$ cat src/rtl/mmcm_phase_sweep_if.sv
// Bundles the sweep controller's request, MMCM phase-write and measurement signals.
// master = the sweep controller, slave = sequencer / MMCM wrapper / measurement side.
interface mmcm_phase_sweep_if #(
    parameter int PHASE_WIDTH = 8,
    parameter int STEPS_WIDTH = 8
);
    logic                   start;
    logic [PHASE_WIDTH-1:0] start_phase;
    logic [PHASE_WIDTH-1:0] step;
    logic [STEPS_WIDTH-1:0] num_steps;
    logic                   busy;
    logic                   done;
    logic                   ps_we;
    logic [PHASE_WIDTH-1:0] ps_din;
    logic                   ps_ready;
    logic                   meas_req;
    logic                   meas_ack;
    logic                   meas_pass;
    logic [PHASE_WIDTH-1:0] best_start;
    logic [PHASE_WIDTH-1:0] best_end;
    logic [STEPS_WIDTH-1:0] best_len;

    modport master (
        input  start, start_phase, step, num_steps, ps_ready, meas_ack, meas_pass,
        output busy, done, ps_we, ps_din, meas_req, best_start, best_end, best_len
    );

    modport slave (
        output start, start_phase, step, num_steps, ps_ready, meas_ack, meas_pass,
        input  busy, done, ps_we, ps_din, meas_req, best_start, best_end, best_len
    );
endinterface

$ cat src/rtl/mmcm_phase_sweep.sv
// MMCM phase sweep initiator: steps the absolute phase, measures each step and keeps the longest
// passing window. Define MMCM_PHASE_SWEEP_CENTER_EN to park the MMCM at the window centre afterwards.
module mmcm_phase_sweep #(
    parameter int PHASE_WIDTH   = 8,
    parameter int STEPS_WIDTH   = 8,
    parameter int SETTLE_CYCLES = 16
) (
    input  logic                  psclk,
    input  logic                  rst,
    mmcm_phase_sweep_if.master    bus
);

    // state    | meaning
    // IDLE     | waiting for start
    // SET      | waiting for ps_ready, then one-cycle ps_we of cur_phase
    // BLANK    | wrapper still shows the pre-write ps_ready, ignore it
    // WAIT_RDY | waiting for the phase shift to finish
    // SETTLE   | post-shift settle countdown
    // MEAS     | meas_req held until meas_ack
    // NEXT     | run tracking, advance phase, decide end of sweep
    // CENTER   | load window centre (or start phase) for the final write
    // DONE     | one-cycle done pulse
    localparam logic [3:0] S_IDLE     = 4'd0;
    localparam logic [3:0] S_SET      = 4'd1;
    localparam logic [3:0] S_BLANK    = 4'd2;
    localparam logic [3:0] S_WAIT_RDY = 4'd3;
    localparam logic [3:0] S_SETTLE   = 4'd4;
    localparam logic [3:0] S_MEAS     = 4'd5;
    localparam logic [3:0] S_NEXT     = 4'd6;
    localparam logic [3:0] S_DONE     = 4'd7;
`ifdef MMCM_PHASE_SWEEP_CENTER_EN
    localparam logic [3:0] S_CENTER   = 4'd8;
`endif

    localparam int              CNT_W       = (SETTLE_CYCLES > 1) ? $clog2(SETTLE_CYCLES) : 1;
    localparam logic [CNT_W-1:0] SETTLE_LOAD = CNT_W'(SETTLE_CYCLES - 1);

    logic [3:0]             state;
    logic [PHASE_WIDTH-1:0] cur_phase;
    logic [PHASE_WIDTH-1:0] step_r;
    logic [STEPS_WIDTH-1:0] remaining;
    logic [CNT_W-1:0]       settle_cnt;
    logic                   pass_r;
    logic [STEPS_WIDTH-1:0] run_len;
    logic [PHASE_WIDTH-1:0] run_start;
    logic [PHASE_WIDTH-1:0] best_start_r;
    logic [PHASE_WIDTH-1:0] best_end_r;
    logic [STEPS_WIDTH-1:0] best_len_r;

    logic [STEPS_WIDTH-1:0] run_len_inc;
    logic [PHASE_WIDTH-1:0] run_start_new;

    assign run_len_inc   = run_len + 1'b1;
    assign run_start_new = (run_len == '0) ? cur_phase : run_start;

`ifdef MMCM_PHASE_SWEEP_CENTER_EN
    logic                   centering;
    logic [PHASE_WIDTH-1:0] start_phase_r;
    logic [PHASE_WIDTH-1:0] span;
    logic [PHASE_WIDTH-1:0] center;

    // span is taken modulo 2^PHASE_WIDTH so a window that crosses the wrap point still centres correctly
    assign span   = best_end_r - best_start_r;
    assign center = best_start_r + (span >> 1);
`endif

    always_ff @(posedge psclk or posedge rst) begin
        if (rst) begin
            state        <= S_IDLE;
            cur_phase    <= '0;
            step_r       <= '0;
            remaining    <= '0;
            settle_cnt   <= '0;
            pass_r       <= 1'b0;
            run_len      <= '0;
            run_start    <= '0;
            best_start_r <= '0;
            best_end_r   <= '0;
            best_len_r   <= '0;
`ifdef MMCM_PHASE_SWEEP_CENTER_EN
            centering     <= 1'b0;
            start_phase_r <= '0;
`endif
        end else begin
            case (state)
                S_IDLE: begin
                    if (bus.start) begin
                        cur_phase    <= bus.start_phase;
                        step_r       <= bus.step;
                        remaining    <= bus.num_steps;
                        run_len      <= '0;
                        run_start    <= '0;
                        best_start_r <= '0;
                        best_end_r   <= '0;
                        best_len_r   <= '0;
`ifdef MMCM_PHASE_SWEEP_CENTER_EN
                        centering     <= 1'b0;
                        start_phase_r <= bus.start_phase;
`endif
                        state <= (bus.num_steps == '0) ? S_DONE : S_SET;
                    end
                end
                S_SET: begin
                    if (bus.ps_ready) state <= S_BLANK;
                end
                S_BLANK: state <= S_WAIT_RDY;
                S_WAIT_RDY: begin
                    if (bus.ps_ready) begin
`ifdef MMCM_PHASE_SWEEP_CENTER_EN
                        if (centering) begin
                            state <= S_DONE;
                        end else begin
                            settle_cnt <= SETTLE_LOAD;
                            state      <= S_SETTLE;
                        end
`else
                        settle_cnt <= SETTLE_LOAD;
                        state      <= S_SETTLE;
`endif
                    end
                end
                S_SETTLE: begin
                    if (settle_cnt == '0) state <= S_MEAS;
                    else settle_cnt <= settle_cnt - 1'b1;
                end
                S_MEAS: begin
                    if (bus.meas_ack) begin
                        pass_r <= bus.meas_pass;
                        state  <= S_NEXT;
                    end
                end
                S_NEXT: begin
                    if (pass_r) begin
                        run_len   <= run_len_inc;
                        run_start <= run_start_new;
                        // strict compare keeps the earliest window on a tie
                        if (run_len_inc > best_len_r) begin
                            best_start_r <= run_start_new;
                            best_end_r   <= cur_phase;
                            best_len_r   <= run_len_inc;
                        end
                    end else begin
                        run_len <= '0;
                    end
                    remaining <= remaining - 1'b1;
                    cur_phase <= cur_phase + step_r;
                    if (remaining == STEPS_WIDTH'(1)) begin
`ifdef MMCM_PHASE_SWEEP_CENTER_EN
                        state <= S_CENTER;
`else
                        state <= S_DONE;
`endif
                    end else begin
                        state <= S_SET;
                    end
                end
`ifdef MMCM_PHASE_SWEEP_CENTER_EN
                S_CENTER: begin
                    cur_phase <= (best_len_r != '0) ? center : start_phase_r;
                    centering <= 1'b1;
                    state     <= S_SET;
                end
`endif
                S_DONE:  state <= S_IDLE;
                default: state <= S_IDLE;
            endcase
        end
    end

    // ps_we is gated by ps_ready combinationally so a write can never be issued into a busy wrapper
    assign bus.ps_we      = (state == S_SET) && bus.ps_ready;
    assign bus.ps_din     = cur_phase;
    assign bus.meas_req   = (state == S_MEAS);
    assign bus.busy       = (state != S_IDLE);
    assign bus.done       = (state == S_DONE);
    assign bus.best_start = best_start_r;
    assign bus.best_end   = best_end_r;
    assign bus.best_len   = best_len_r;

endmodule
$ cat src/flat_wrapper.sv
// flat-port wrapper written by rule: the top's interface ports become plain ports
module mmcm_phase_sweep_flat 
#(
    parameter int PHASE_WIDTH   = 8,
    parameter int STEPS_WIDTH   = 8,
    parameter int SETTLE_CYCLES = 16
)
  (psclk, rst, bus_start, bus_start_phase, bus_step, bus_num_steps, bus_ps_ready, bus_meas_ack, bus_meas_pass, bus_busy, bus_done, bus_ps_we, bus_ps_din, bus_meas_req, bus_best_start, bus_best_end, bus_best_len);
  mmcm_phase_sweep_if #(.PHASE_WIDTH(PHASE_WIDTH), .STEPS_WIDTH(STEPS_WIDTH)) bus_i ();
  input  logic psclk;
  input  logic rst;
  input wire logic [$bits(bus_i.start)-1:0] bus_start;
  input wire logic [$bits(bus_i.start_phase)-1:0] bus_start_phase;
  input wire logic [$bits(bus_i.step)-1:0] bus_step;
  input wire logic [$bits(bus_i.num_steps)-1:0] bus_num_steps;
  input wire logic [$bits(bus_i.ps_ready)-1:0] bus_ps_ready;
  input wire logic [$bits(bus_i.meas_ack)-1:0] bus_meas_ack;
  input wire logic [$bits(bus_i.meas_pass)-1:0] bus_meas_pass;
  output wire logic [$bits(bus_i.busy)-1:0] bus_busy;
  output wire logic [$bits(bus_i.done)-1:0] bus_done;
  output wire logic [$bits(bus_i.ps_we)-1:0] bus_ps_we;
  output wire logic [$bits(bus_i.ps_din)-1:0] bus_ps_din;
  output wire logic [$bits(bus_i.meas_req)-1:0] bus_meas_req;
  output wire logic [$bits(bus_i.best_start)-1:0] bus_best_start;
  output wire logic [$bits(bus_i.best_end)-1:0] bus_best_end;
  output wire logic [$bits(bus_i.best_len)-1:0] bus_best_len;
  assign bus_i.start = bus_start;
  assign bus_i.start_phase = bus_start_phase;
  assign bus_i.step = bus_step;
  assign bus_i.num_steps = bus_num_steps;
  assign bus_i.ps_ready = bus_ps_ready;
  assign bus_i.meas_ack = bus_meas_ack;
  assign bus_i.meas_pass = bus_meas_pass;
  assign bus_busy = bus_i.busy;
  assign bus_done = bus_i.done;
  assign bus_ps_we = bus_i.ps_we;
  assign bus_ps_din = bus_i.ps_din;
  assign bus_meas_req = bus_i.meas_req;
  assign bus_best_start = bus_i.best_start;
  assign bus_best_end = bus_i.best_end;
  assign bus_best_len = bus_i.best_len;
  mmcm_phase_sweep #(.PHASE_WIDTH(PHASE_WIDTH), .STEPS_WIDTH(STEPS_WIDTH), .SETTLE_CYCLES(SETTLE_CYCLES)) u_core (.psclk(psclk), .rst(rst), .bus(bus_i));
endmodule
$ cat config.mk
export PLATFORM = asap7
export DESIGN_NAME = mmcm_phase_sweep_flat
export DESIGN_NICKNAME = d
export VERILOG_FILES = /design/src/rtl/mmcm_phase_sweep_if.sv /design/src/rtl/mmcm_phase_sweep.sv /design/src/flat_wrapper.sv
export SDC_FILE = /design/constraint.sdc
export NUM_CORES = 1
export LEC_CHECK = 0
export BUFFER_PORTS_ARGS = -buffer_cell BUFx2_ASAP7_75t_R
export CAP_MARGIN = 40
export CELL_PAD_IN_SITES_DETAIL_PLACEMENT = 1
export CELL_PAD_IN_SITES_GLOBAL_PLACEMENT = 1
export CORE_MARGIN = 0.75
export CORE_UTILIZATION = 40
export CORNER = BC
export CTS_CLUSTER_DIAMETER = 25
export DETAILED_ROUTE_END_ITERATION = 10
export PLACE_DENSITY_LB_ADDON = 0.2
export SYNTH_ARGS = -nofsm -noshare
export SYNTH_HDL_FRONTEND = slang
export SYNTH_SLANG_ARGS = --single-unit
$ cat constraint.sdc
# times in ps, capacitances in fF
create_clock -name psclk -period 270 [get_ports psclk]
set_input_delay 13.5 -clock psclk [delete_from_list [all_inputs] [get_ports psclk]]
set_output_delay 13.5 -clock psclk [all_outputs]
set_load 1 [all_outputs]
==> results of run 1 <==
==> repair_timing <==
item,4_1_cts,5_1_grt
resized for setup,0,1
hold buffers,40,1
pin swaps,2,4
cloned,1,0
endpoints found under the hold margin,35,1
setup buffers,0,0
endpoints found under the setup margin,9,15
==> report_power, final <==
| part | switching [mW] | total, mW | internal (mW) |
|---|---|---|---|
| clock | 0.143 | 0.308 | 0.165 |
| combinational | 0.573 | 1.14 | 0.570 |
| sequential | 0.132 | 0.677 | 0.546 |
| total | 0.847 | 2.13 | 1.28 |
==> critical path, stage by stage, from the launching register on <==
cell and delay [ps]:
DFFASRHQNx1 45, NOR2x1 17, FAx1 20, INVx1 12, FAx1 17, INVx1 12, FAx1 16, INVx1 12
FAx1 24, MAJx2 23, MAJx2 18, XOR2x2 26, AO32x1 18, AO21x1 12
==> logic make-up after synthesis <==
kind of cell,synth area share
AOI/OAI and AO/OA,0.236
buffers and inverters,0.0938
and+or+nand+nor,0.162
DFF,0.442
xor gates and xnor gates,0.0416
adders and majority gates,0.0229
other,0.000709
==> final cells by class <==
| type | count | area [um2] | area share |
|---|---|---|---|
| clock buffers | 15 | 1.82 | 0.0234 |
| clock inverters | 1 | 0.0875 | 0.00113 |
| inverters | 79 | 3.47 | 0.0446 |
| multi-input cells | 263 | 28.7 | 0.369 |
| flip-flops and latches | 72 | 27.3 | 0.351 |
| well taps | 90 | 2.62 | 0.0338 |
| tie cells | 72 | 3.15 | 0.0405 |
| repair buffers | 138 | 10.6 | 0.136 |
==> sequential cells by signal, indices dropped and copies added, names as in the netlist <==
| register | flops |
|---|---|
| u_core.bus.best_end | 8 |
| u_core.bus.best_len | 8 |
| u_core.bus.best_start | 8 |
| u_core.bus.ps_din | 8 |
| u_core.remaining | 8 |
| u_core.run_len | 8 |
| u_core.run_start | 8 |
| u_core.step_r | 8 |
| u_core.settle_cnt | 4 |
| u_core.state | 3 |
| u_core.pass_r | 1 |
==> per-stage QoR <==
step                TNS [ps]  std cells
floorplan              -14.8        513
global placement       -10.8        672
detailed placement     -22.1        672
CTS                    -29.7        729
global route           -46.7        730
finish                 -25.5        730
==> synth_stat cells <==
cell and instances:
OAI22x1 1, INVx1 79, OA21x2 16, BUFx2 24, AND2x2 10, OA211x2 8, AO22x1 11, MAJx2 3
OR3x4 1, OR4x1 4, AO32x1 26, AO221x1 6, DFFASRHQNx1 72, OR5x2 1, XOR2x2 4, NAND2x1 22
AOI221x1 1, NOR2x1 10, OAI21x1 13, BUFx6f 4, TIEHIx1 1, NOR3x1 2, AND5x1 1, FAx1 5
AOI22x1 1, OR3x1 18, AND4x1 9, OR2x2 5, AND3x1 21, XNOR2x2 12, AO222x2 1, AOI21x1 10
AO221x2 1, OR2x6 1, OR5x1 1, NAND3x1 1, AO21x1 36
==> worst max-delay path by stage <==
| stage | end | slack, ps |
|---|---|---|
| 2_1_floorplan | u_core.bus.ps_din[7]$_DFFE_PP0P_ | -15 |
| 3_3_place_gp | u_core.bus.ps_din[7]$_DFFE_PP0P_ | -9 |
| 3_5_place_dp | u_core.bus.ps_din[7]$_DFFE_PP0P_ | -14 |
| 4_1_cts | u_core.bus.ps_din[7]$_DFFE_PP0P_ | -18 |
| 5_1_grt | u_core.bus.ps_din[7]$_DFFE_PP0P_ | -27 |
| 6_report | u_core.bus.ps_din[7]$_DFFE_PP0P_ | -16 |
==> layer usage <==
metal,share of wire,GRT usage,routed length [um]
M2,0.40,0.226,588
M3,0.49,0.190,727
M4,0.083,0.0268,123
M5,0.025,0.0270,37
M6,0,0,0
M7,0,0,0
==> metrics.csv, run 1 <==
stage,metric,value,unit
sta,Final setup viols,2,
global_route,number of global-route vias before repair,4725,
worst_setup_path,CP arrival,319,ps
worst_setup_path,CP Max Fanout,2,
layout,nets,670,
drt,DRC,0,
logic_synthesis,Synth area leader,DFFASRHQNx1,
pwr,Worst VDD drop,0.00566,V
worst_setup_path,critical path launch point type,register,
sta,Tmin final,286,ps
logic_synthesis,syn avg cell area,0.140,um2
floorplanning,chip width,13.9,um
layout,share of layout cells above drive strength 1,0.342,
cts,clock sink total,72,
status,status,finished with violations,
floorplanning,die area,194,um2
worst_setup_path,CP Class,reg -> reg,
pwr,"Power, Total",2.13,mW
cts,Worst-Skew Late Latency,47,ps
drt,Vias/cell,6.71,
pwr,Leakage,40.1,nW
worst_setup_path,reg2reg end,u_core.bus.ps_din[7]$_DFFE_PP0P_,
worst_setup_path,Crit. End Element,register,
job,max_cap viols,0,
placement,DP Worst Slack,-13.9,ps
cts,Root Driver,BUFx4,
logic_synthesis,Netlist cell types,37,
worst_setup_path,CP required,303,ps
hold_path,Min-Delay Path Class,in -> reg,
drt,total number of vias,4896,
drt,drt first-iter violations,134,
global_route,GR Overflow Total,0,
sta,Final Cycle Share,1.06,
layout,number of diodes,0,
worst_setup_path,R2R cell count,13,
worst_setup_path,R2R setup slack,-16,ps
drt,DRT Pass-1 Iters,3,
cts,clk buf depth,2,
floorplanning,Starting Density,0.411,
drt,detailed-route wire length,1.48,mm
hold_path,Hold Startpoint,bus_step[3],
hold_path,Cells on Worst Hold Path,4,
placement,GP Congestion,0.536,
sta,max-slew violations,0,
sta,Hold Fails Final Rpt,0,
layout,Finished Core Util,0.518,
sta,hold_ws,2.59,ps
sta,Worst Tran Pin Value,147,ps
sta,Worst Skew,2.58,ps
logic_synthesis,sequential element share of the synthesized area,0.442,
layout,Finished Cell Area,77.8,um2
global_route,largest net degree at the start of global routing,43,
placement,dpl cell area,72.7,um2
pwr,cell area power density,27400,nW/um2
drt,routed wire length per instance,2.02,um
status,failing checks,negative setup slack,
floorplanning,Die Y,13.9,um
cts,H-tree depth,3,
layout,most frequent cells in the layout,"108 x BUFx2, 78 x INVx1, 72 x DFFASRHQNx1, 72 x TIEHIx1, 36 x AO21x1",
logic_synthesis,Yosys top cell area share,0.442,
sta,RSZ-0062 raised after global routing,yes,
global_route,first-pass GRT wire length,2.39,mm
logic_synthesis,Area contributors post-synth,"DFFASRHQNx1 44%, INVx1 5.6%, AO21x1 5.1%, AO32x1 4.9%, NAND2x1 3.1%",
layout,"most common cell after layout, fill and taps aside",BUFx2,
logic_synthesis,Seq cells post-synth,72,
sta,"Worst Setup Slack, final",-16.0,ps
sta,slew margin rel.,0.539,
layout,FILL cells,1073,
drt,Final ANT Viol Nets,0,
floorplanning,I/O pins,66,
worst_setup_path,worst r2r src,u_core.bus.ps_din[0]$_DFFE_PP0P_,
cts,TritonCTS clock tree,built,
worst_setup_path,Crit. Startpoint,u_core.bus.ps_din[0]$_DFFE_PP0P_,
sta,Fmax,3.50,GHz
global_route,GRT Overall Usage,0.0963,
layout,area added between synthesis and finish,26.0,%
logic_synthesis,Yosys warnings,1,
logic_synthesis,Cells after Synth,442,
cts,"CTS clk-pin slew, worst paths",17,ps
placement,DP HPWL,1.08,mm
floorplanning,core area,150,um2
placement,port bufs,65,
hold_path,WHS Endpoint,u_core.step_r[3]$_DFFE_PP0P_,
cts,TritonCTS Buffers,9,
logic_synthesis,synthesized area,61.7,um2
floorplanning,row count,45,
(Power assumes the default switching activity.)
==> run 2: changes to the inputs <==
--- a/config.mk
+++ b/config.mk
@@ -15,6 +15,8 @@
 export CTS_CLUSTER_DIAMETER = 25
 export DETAILED_ROUTE_END_ITERATION = 10
 export PLACE_DENSITY_LB_ADDON = 0.2
+export SETUP_SLACK_MARGIN = 40.0
+export SKIP_CTS_REPAIR_TIMING = 1
 export SYNTH_ARGS = -nofsm -noshare
 export SYNTH_HDL_FRONTEND = slang
 export SYNTH_SLANG_ARGS = --single-unit
==> run 2 against run 1 <==
Compared with the run above: the run still ends with negative setup slack unresolved; global-route usage is 0.55 points lower; sequential power fell by 3.2%; clock power fell by 7.8%; critical endpoint unchanged; highest routed layer unchanged.
==> metrics.csv, run 2 (synthesized netlist as in run 1, its figures left out) <==
stage,metric,value,unit,change
floorplanning,core area,150,um2,unchanged
floorplanning,row count,45,,unchanged
worst_setup_path,CP Class,reg -> reg,,unchanged
job,max_cap viols,0,,unchanged
pwr,cell area power density,27600,nW/um2,"was 27,400 nW/um2"
layout,"most common cell after layout, fill and taps aside",BUFx2,,unchanged
drt,total number of vias,5150,,"was 4,896"
pwr,Sequential Power Share,0.297,,was 0.318
drt,Routed M2 length,633,um,was 588 um
layout,nets,691,,was 670
drt,top sig layer,M5,,unchanged
layout,FILL cells,1087,,"was 1,073"
layout,area added between synthesis and finish,29.7,%,was 26.0%
cts,clock sink total,72,,unchanged
global_route,largest net degree at the start of global routing,48,,was 43
pwr,Worst VDD drop,0.00558,V,was 0.00566 V
worst_setup_path,crit-path max cell delay,46,ps,was 45 ps
hold_path,Min-Delay Path Class,in -> reg,,unchanged
placement,DP HPWL,1.06,mm,was 1.08 mm
worst_setup_path,CP Max Fanout,2,,unchanged
cts,TritonCTS clock tree,built,,unchanged
layout,share of layout cells above drive strength 1,0.380,,was 0.342
worst_setup_path,CP required,304,ps,was 303 ps
worst_setup_path,critical path launch point type,register,,unchanged
drt,DR WL M4,128,um,was 123 um
drt,routed wire length per instance,2.06,um,was 2.02 um
global_route,first-pass GRT wire length,2.23,mm,was 2.39 mm
sta,max-slew violations,0,,unchanged
worst_setup_path,CP Cell Sequence,"NOR2x1, FAx1, INVx1, FAx1, INVx1, FAx1, INVx1, FAx1, MAJx2, MAJx2, XOR2x2, AO32x1, AO21x1",,unchanged
layout,register area,27.3,um2,unchanged
global_route,GR Overflow Total,0,,unchanged
pwr,Leakage,43.0,nW,was 40.1 nW
cts,TritonCTS Buffers,9,,unchanged
drt,DR WL M3,745,um,was 727 um
floorplanning,I/O pins,66,,unchanged
placement,GP Congestion,0.547,,was 0.536
placement,dpl cell area,72.8,um2,was 72.7 um2
sta,Hold Fails Final Rpt,0,,unchanged
placement,DP Cell Count,672,,unchanged
sta,Fmax,3.50,GHz,about the same
cts,Root Driver,BUFx4,,unchanged
layout,Finished Cell Area,80.0,um2,was 77.8 um2
floorplanning,chip width,13.9,um,unchanged
global_route,GRT Overall Usage,0.0908,,was 0.0963
sta,"Worst Setup Slack, final",-16.0,ps,about the same
cts,H-tree depth,3,,unchanged
pwr,clock share of power,0.128,,was 0.145
worst_setup_path,CP arrival,320,ps,was 319 ps
layout,most frequent cells in the layout,"116 x BUFx2, 78 x INVx1, 72 x DFFASRHQNx1, 72 x TIEHIx1, 37 x BUFx3",,"was 108 x BUFx2, 78 x INVx1, 72 x DFFASRHQNx1, 72 x TIEHIx1, 36 x AO21x1"
sta,slew margin rel.,0.711,,was 0.539
worst_setup_path,Critical-path top delay cell,DFFASRHQNx1,,unchanged
drt,drt first-iter violations,67,,was 134
pwr,cell-internal power,1.33,mW,was 1.28 mW
layout,final instance count without filler cells,751,,was 730
pwr,Psw,0.883,mW,was 0.847 mW
floorplanning,die area,194,um2,unchanged
placement,port bufs,65,,unchanged
layout,area of the multi-input gates,29.3,um2,was 28.7 um2
drt,Final ANT Viol Nets,0,,unchanged
layout,number of diodes,0,,unchanged
worst_setup_path,cell mode on critical path,FAx1,,unchanged
sta,Final Cycle Share,1.06,,about the same
cts,"CTS clk-pin slew, worst paths",17,ps,about the same
pwr,Switching Fraction,0.400,,was 0.398
drt,DRC,0,,unchanged
pwr,logic gate share of total power,0.575,,was 0.537
floorplanning,Starting Density,0.411,,unchanged
cts,Worst-Skew Late Latency,47,ps,about the same
drt,detailed-route wire length,1.55,mm,was 1.48 mm
worst_setup_path,Crit. End Element,register,,unchanged
drt,DRT Pass-1 Iters,3,,unchanged
sta,RSZ-0062 raised after global routing,yes,,unchanged
status,failing checks,negative setup slack,,unchanged
global_route,number of global-route vias before repair,4531,,"was 4,725"
sta,Final setup viols,2,,unchanged
floorplanning,Die Y,13.9,um,unchanged
sta,Tmin final,286,ps,about the same
sta,Worst Tran Pin Value,92.4,ps,was 147 ps
cts,clk buf depth,2,,unchanged
status,status,finished with violations,,unchanged
drt,Vias/cell,6.86,,was 6.71
sta,Worst Skew,2.78,ps,was 2.58 ps
## run 2: cell count changes in the layout (fill, tap and decap cells not counted), moves of 2 or more
cell	change
AO221x2	+2
BUFx8	-2
BUFx6f	+6
INVx3	+2
BUFx2	+8
AO22x2	+10
AO22x1	-10
BUFx3	+6
## run 2: worst paths after layout
kind	startpoint	to	slack, ps	depth (start not counted)
max	u_core.step_r[0]$_DFFE_PP0P_	u_core.bus.ps_din[7]$_DFFE_PP0P_	-16	13
max in group asynchronous	rst	u_core.run_start[3]$_DFFE_PP0P_	192	5
min in group asynchronous	rst	u_core.settle_cnt[2]$_DFFE_PP0P_	8	4
max reg2reg	u_core.step_r[0]$_DFFE_PP0P_	u_core.bus.ps_din[7]$_DFFE_PP0P_	-16	13
min	bus_start_phase[7]	u_core.bus.ps_din[7]$_DFFE_PP0P_	2	4
min reg2reg	u_core.run_start[6]$_DFFE_PP0P_	u_core.run_start[6]$_DFFE_PP0P_	38	1
## run 2: final cells by class
cell class	count	area share
tie	72	0.0394
clock inverter	2	0.00182
inverter	79	0.0434
clock buffer	14	0.0193
multi-input combinational	265	0.366
tap	90	0.0328
sequential	72	0.341
timing repair buffer	157	0.156
## run 2: critical path, delay by kind of cell (launching register included)
kind,cells,cell delay [ps]
adder cells (fa/ha/maj),6,116
XOR/XNOR,1,26
flip-flops,1,46
buffers and inverters,3,38
AO/OA/AOI/OAI,2,30
AND/OR/NAND/NOR,1,16
## run 2: metal layers
layer,vias to the layer above,GRT usage
M5,0,0.0270
M6,0,0
M7,-,0
M4,43,0.0235
M2,2935,0.215
M1,1883,-
M3,289,0.179
## run 2: power groups by stage
stage	clock network (mW)	logic, mW	registers, mW
CTS	0.287	1.15	0.655
finish	0.284	1.27	0.655
global placement	0	1.13	0.662
floorplan	0	0.924	0.650
detailed placement	0	1.15	0.665
global route	0.299	1.32	0.665
## run 2: stage by stage
step | utilization | hold WS [ps] | setup WS (ps) | setup TNS, ps | power (mW)
3_5_place_dp | 0.485 | 30.0 | -13.4 | -20.8 | 1.81
6_report | 0.532 | 2.22 | -16.0 | -25.5 | 2.21
2_1_floorplan | - | 18.4 | -14.8 | -14.8 | 1.57
4_1_cts | 0.496 | -22.6 | -17.6 | -29.2 | 2.09
5_1_grt | 0.532 | 0.103 | -28.1 | -49.0 | 2.29
3_3_place_gp | 0.485 | 29.8 | -8.02 | -9.63 | 1.79
==> run 3: changes to the inputs <==
--- a/config.mk
+++ b/config.mk
@@ -15,7 +15,7 @@
 export CTS_CLUSTER_DIAMETER = 25
 export DETAILED_ROUTE_END_ITERATION = 10
 export PLACE_DENSITY_LB_ADDON = 0.2
-export SETUP_SLACK_MARGIN = 40.0
+export SETUP_SLACK_MARGIN = 10.0
 export SKIP_CTS_REPAIR_TIMING = 1
 export SYNTH_ARGS = -nofsm -noshare
 export SYNTH_HDL_FRONTEND = slang
==> run 3 against run 2 <==
Compared with the run above: utilization is 0.48 points lower; via count is 0.87% higher; the flow still finishes with violations (negative setup slack); clock skew hardly changed; critical path depth stayed put; fmax is 0.34% higher; largest power group unchanged; clock power is 11% higher; register-to-register slack hardly changed; non-clock buffer count is 10 lower; critical path type unchanged.
==> metrics.csv, run 3 (synthesized netlist as in run 1, its figures left out) <==
stage,metric,value,unit,change
sta,Fmax,3.51,GHz,was 3.50 GHz
sta,Worst Skew,2.81,ps,was 2.78 ps
sta,Final setup viols,2,,unchanged
hold_path,Min-Delay Path Class,in -> reg,,unchanged
sta,hold_ws,1.58,ps,was 2.22 ps
sta,Hold Fails Final Rpt,0,,unchanged
layout,number of diodes,0,,unchanged
layout,FILL cells,1081,,"was 1,087"
drt,Final ANT Viol Nets,0,,unchanged
placement,DP Worst Slack,-11.5,ps,was -13.4 ps
worst_setup_path,CP arrival,319,ps,was 320 ps
drt,Vias/cell,7.01,,was 6.86
drt,detailed-route wire length,1.57,mm,was 1.55 mm
drt,routed wire length per instance,2.12,um,was 2.06 um
sta,max-slew violations,0,,unchanged
floorplanning,I/O pins,66,,unchanged
global_route,number of global-route vias before repair,4481,,"was 4,531"
sta,RSZ-0062 raised after global routing,yes,,unchanged
drt,DRC,0,,unchanged
placement,port bufs,65,,unchanged
pwr,cell area power density,27700,nW/um2,"was 27,600 nW/um2"
layout,Finished Core Util,0.528,,was 0.532
global_route,GRT Overall Usage,0.0908,,about the same
worst_setup_path,CP Class,reg -> reg,,unchanged
placement,dpl cell area,72.3,um2,was 72.8 um2
pwr,Worst VDD drop,0.00555,V,was 0.00558 V
floorplanning,row count,45,,unchanged
layout,nets,681,,was 691
worst_setup_path,critical path launch point type,register,,unchanged
status,status,finished with violations,,unchanged
worst_setup_path,CP required,304,ps,about the same
sta,slew margin rel.,0.551,,was 0.711
pwr,Leakage,42.4,nW,was 43.0 nW
cts,TritonCTS Buffers,9,,unchanged
drt,total number of vias,5195,,"was 5,150"
cts,Root Driver,BUFx4,,unchanged
cts,H-tree depth,3,,unchanged
layout,area added between synthesis and finish,28.5,%,was 29.7%
sta,"Worst Setup Slack, final",-15.1,ps,was -16.0 ps
layout,share of layout cells above drive strength 1,0.370,,was 0.380
placement,GP Congestion,0.542,,was 0.547
floorplanning,core area,150,um2,unchanged
status,failing checks,negative setup slack,,unchanged
worst_setup_path,Crit. End Element,register,,unchanged
floorplanning,chip width,13.9,um,unchanged
floorplanning,die area,194,um2,unchanged
cts,clk buf depth,2,,unchanged
cts,Worst-Skew Late Latency,47,ps,about the same
placement,DP HPWL,1.05,mm,was 1.06 mm
global_route,largest net degree at the start of global routing,39,,was 48
sta,Worst Tran Pin Value,144,ps,was 92.4 ps
cts,TritonCTS clock tree,built,,unchanged
floorplanning,Starting Density,0.411,,unchanged
global_route,GR Overflow Total,0,,unchanged
sta,Tmin final,285,ps,was 286 ps
sta,Setup TNS,-23.2,ps,was -25.5 ps
worst_setup_path,CP Max Fanout,2,,unchanged
global_route,first-pass GRT wire length,2.25,mm,was 2.23 mm
layout,"most common cell after layout, fill and taps aside",BUFx2,,unchanged
sta,Final Cycle Share,1.06,,about the same
job,max_cap viols,0,,unchanged
drt,DRT Pass-1 Iters,2,,was 3
floorplanning,Die Y,13.9,um,unchanged
layout,most frequent cells in the layout,"109 x BUFx2, 77 x INVx1, 72 x DFFASRHQNx1, 72 x TIEHIx1",,"was 116 x BUFx2, 78 x INVx1, 72 x DFFASRHQNx1, 72 x TIEHIx1, 37 x BUFx3"
drt,drt first-iter violations,137,,was 67
cts,"CTS clk-pin slew, worst paths",17,ps,about the same
layout,Finished Cell Area,79.3,um2,was 80.0 um2
cts,clock sink total,72,,unchanged
## run 3: metal layers
metal	global-route usage	routed length (um)	vias up
M7	0	0	-
M4	0.0262	156	46
M3	0.173	774	327
M5	0.0250	34	0
M6	0	0	0
M2	0.221	605	2959
M1	-	-	1863
## run 3: cell type report
cell class | count | area, um2 | area share
clock buffer | 15 | 1.88 | 0.0237
sequential | 72 | 27.3 | 0.344
inverter | 79 | 3.48 | 0.0440
multi-input combinational | 265 | 29.2 | 0.369
tap | 90 | 2.62 | 0.0331
tie | 72 | 3.15 | 0.0397
timing repair buffer | 147 | 11.5 | 0.145
clock inverter | 1 | 0.0729 | 0.000920
## run 3: metrics by stage
stage / power (mW) / std cells
finish: 2.20 / 741
global route: 2.27 / 741
CTS: 2.11 / 682
detailed placement: 1.80 / 666
global placement: 1.78 / 666
floorplan: 1.57 / 513
## run 3: worst paths after layout
path,startpoint,endpoint,slack (ps),depth (start not counted)
max in group asynchronous,rst,u_core.bus.ps_din[6]$_DFFE_PP0P_,198,4
setup reg to reg,u_core.step_r[0]$_DFFE_PP0P_,u_core.bus.ps_din[7]$_DFFE_PP0P_,-15,13
hold reg to reg,u_core.run_start[1]$_DFFE_PP0P_,u_core.run_start[1]$_DFFE_PP0P_,38,1
min in group asynchronous,rst,u_core.settle_cnt[2]$_DFFE_PP0P_,3,3
hold / removal,bus_step[3],u_core.step_r[3]$_DFFE_PP0P_,2,4
setup / recovery,u_core.step_r[0]$_DFFE_PP0P_,u_core.bus.ps_din[7]$_DFFE_PP0P_,-15,13
## run 3: worst max-delay path, cell delays in order, from the launching register on
cell and delay, ps:
DFFASRHQNx1 46, NOR2x1 16, FAx1 18, INVx1 12, FAx1 17, INVx1 12, FAx1 17, INVx1 13
FAx1 24, MAJx2 22, MAJx2 18, XOR2x2 26, AO32x1 18, AO21x1 13
## run 3: report_power, final
| group | internal, mW | switching [mW] | total (mW) |
|---|---|---|---|
| combinational | 0.604 | 0.600 | 1.20 |
| clock | 0.173 | 0.143 | 0.316 |
| sequential | 0.546 | 0.131 | 0.677 |
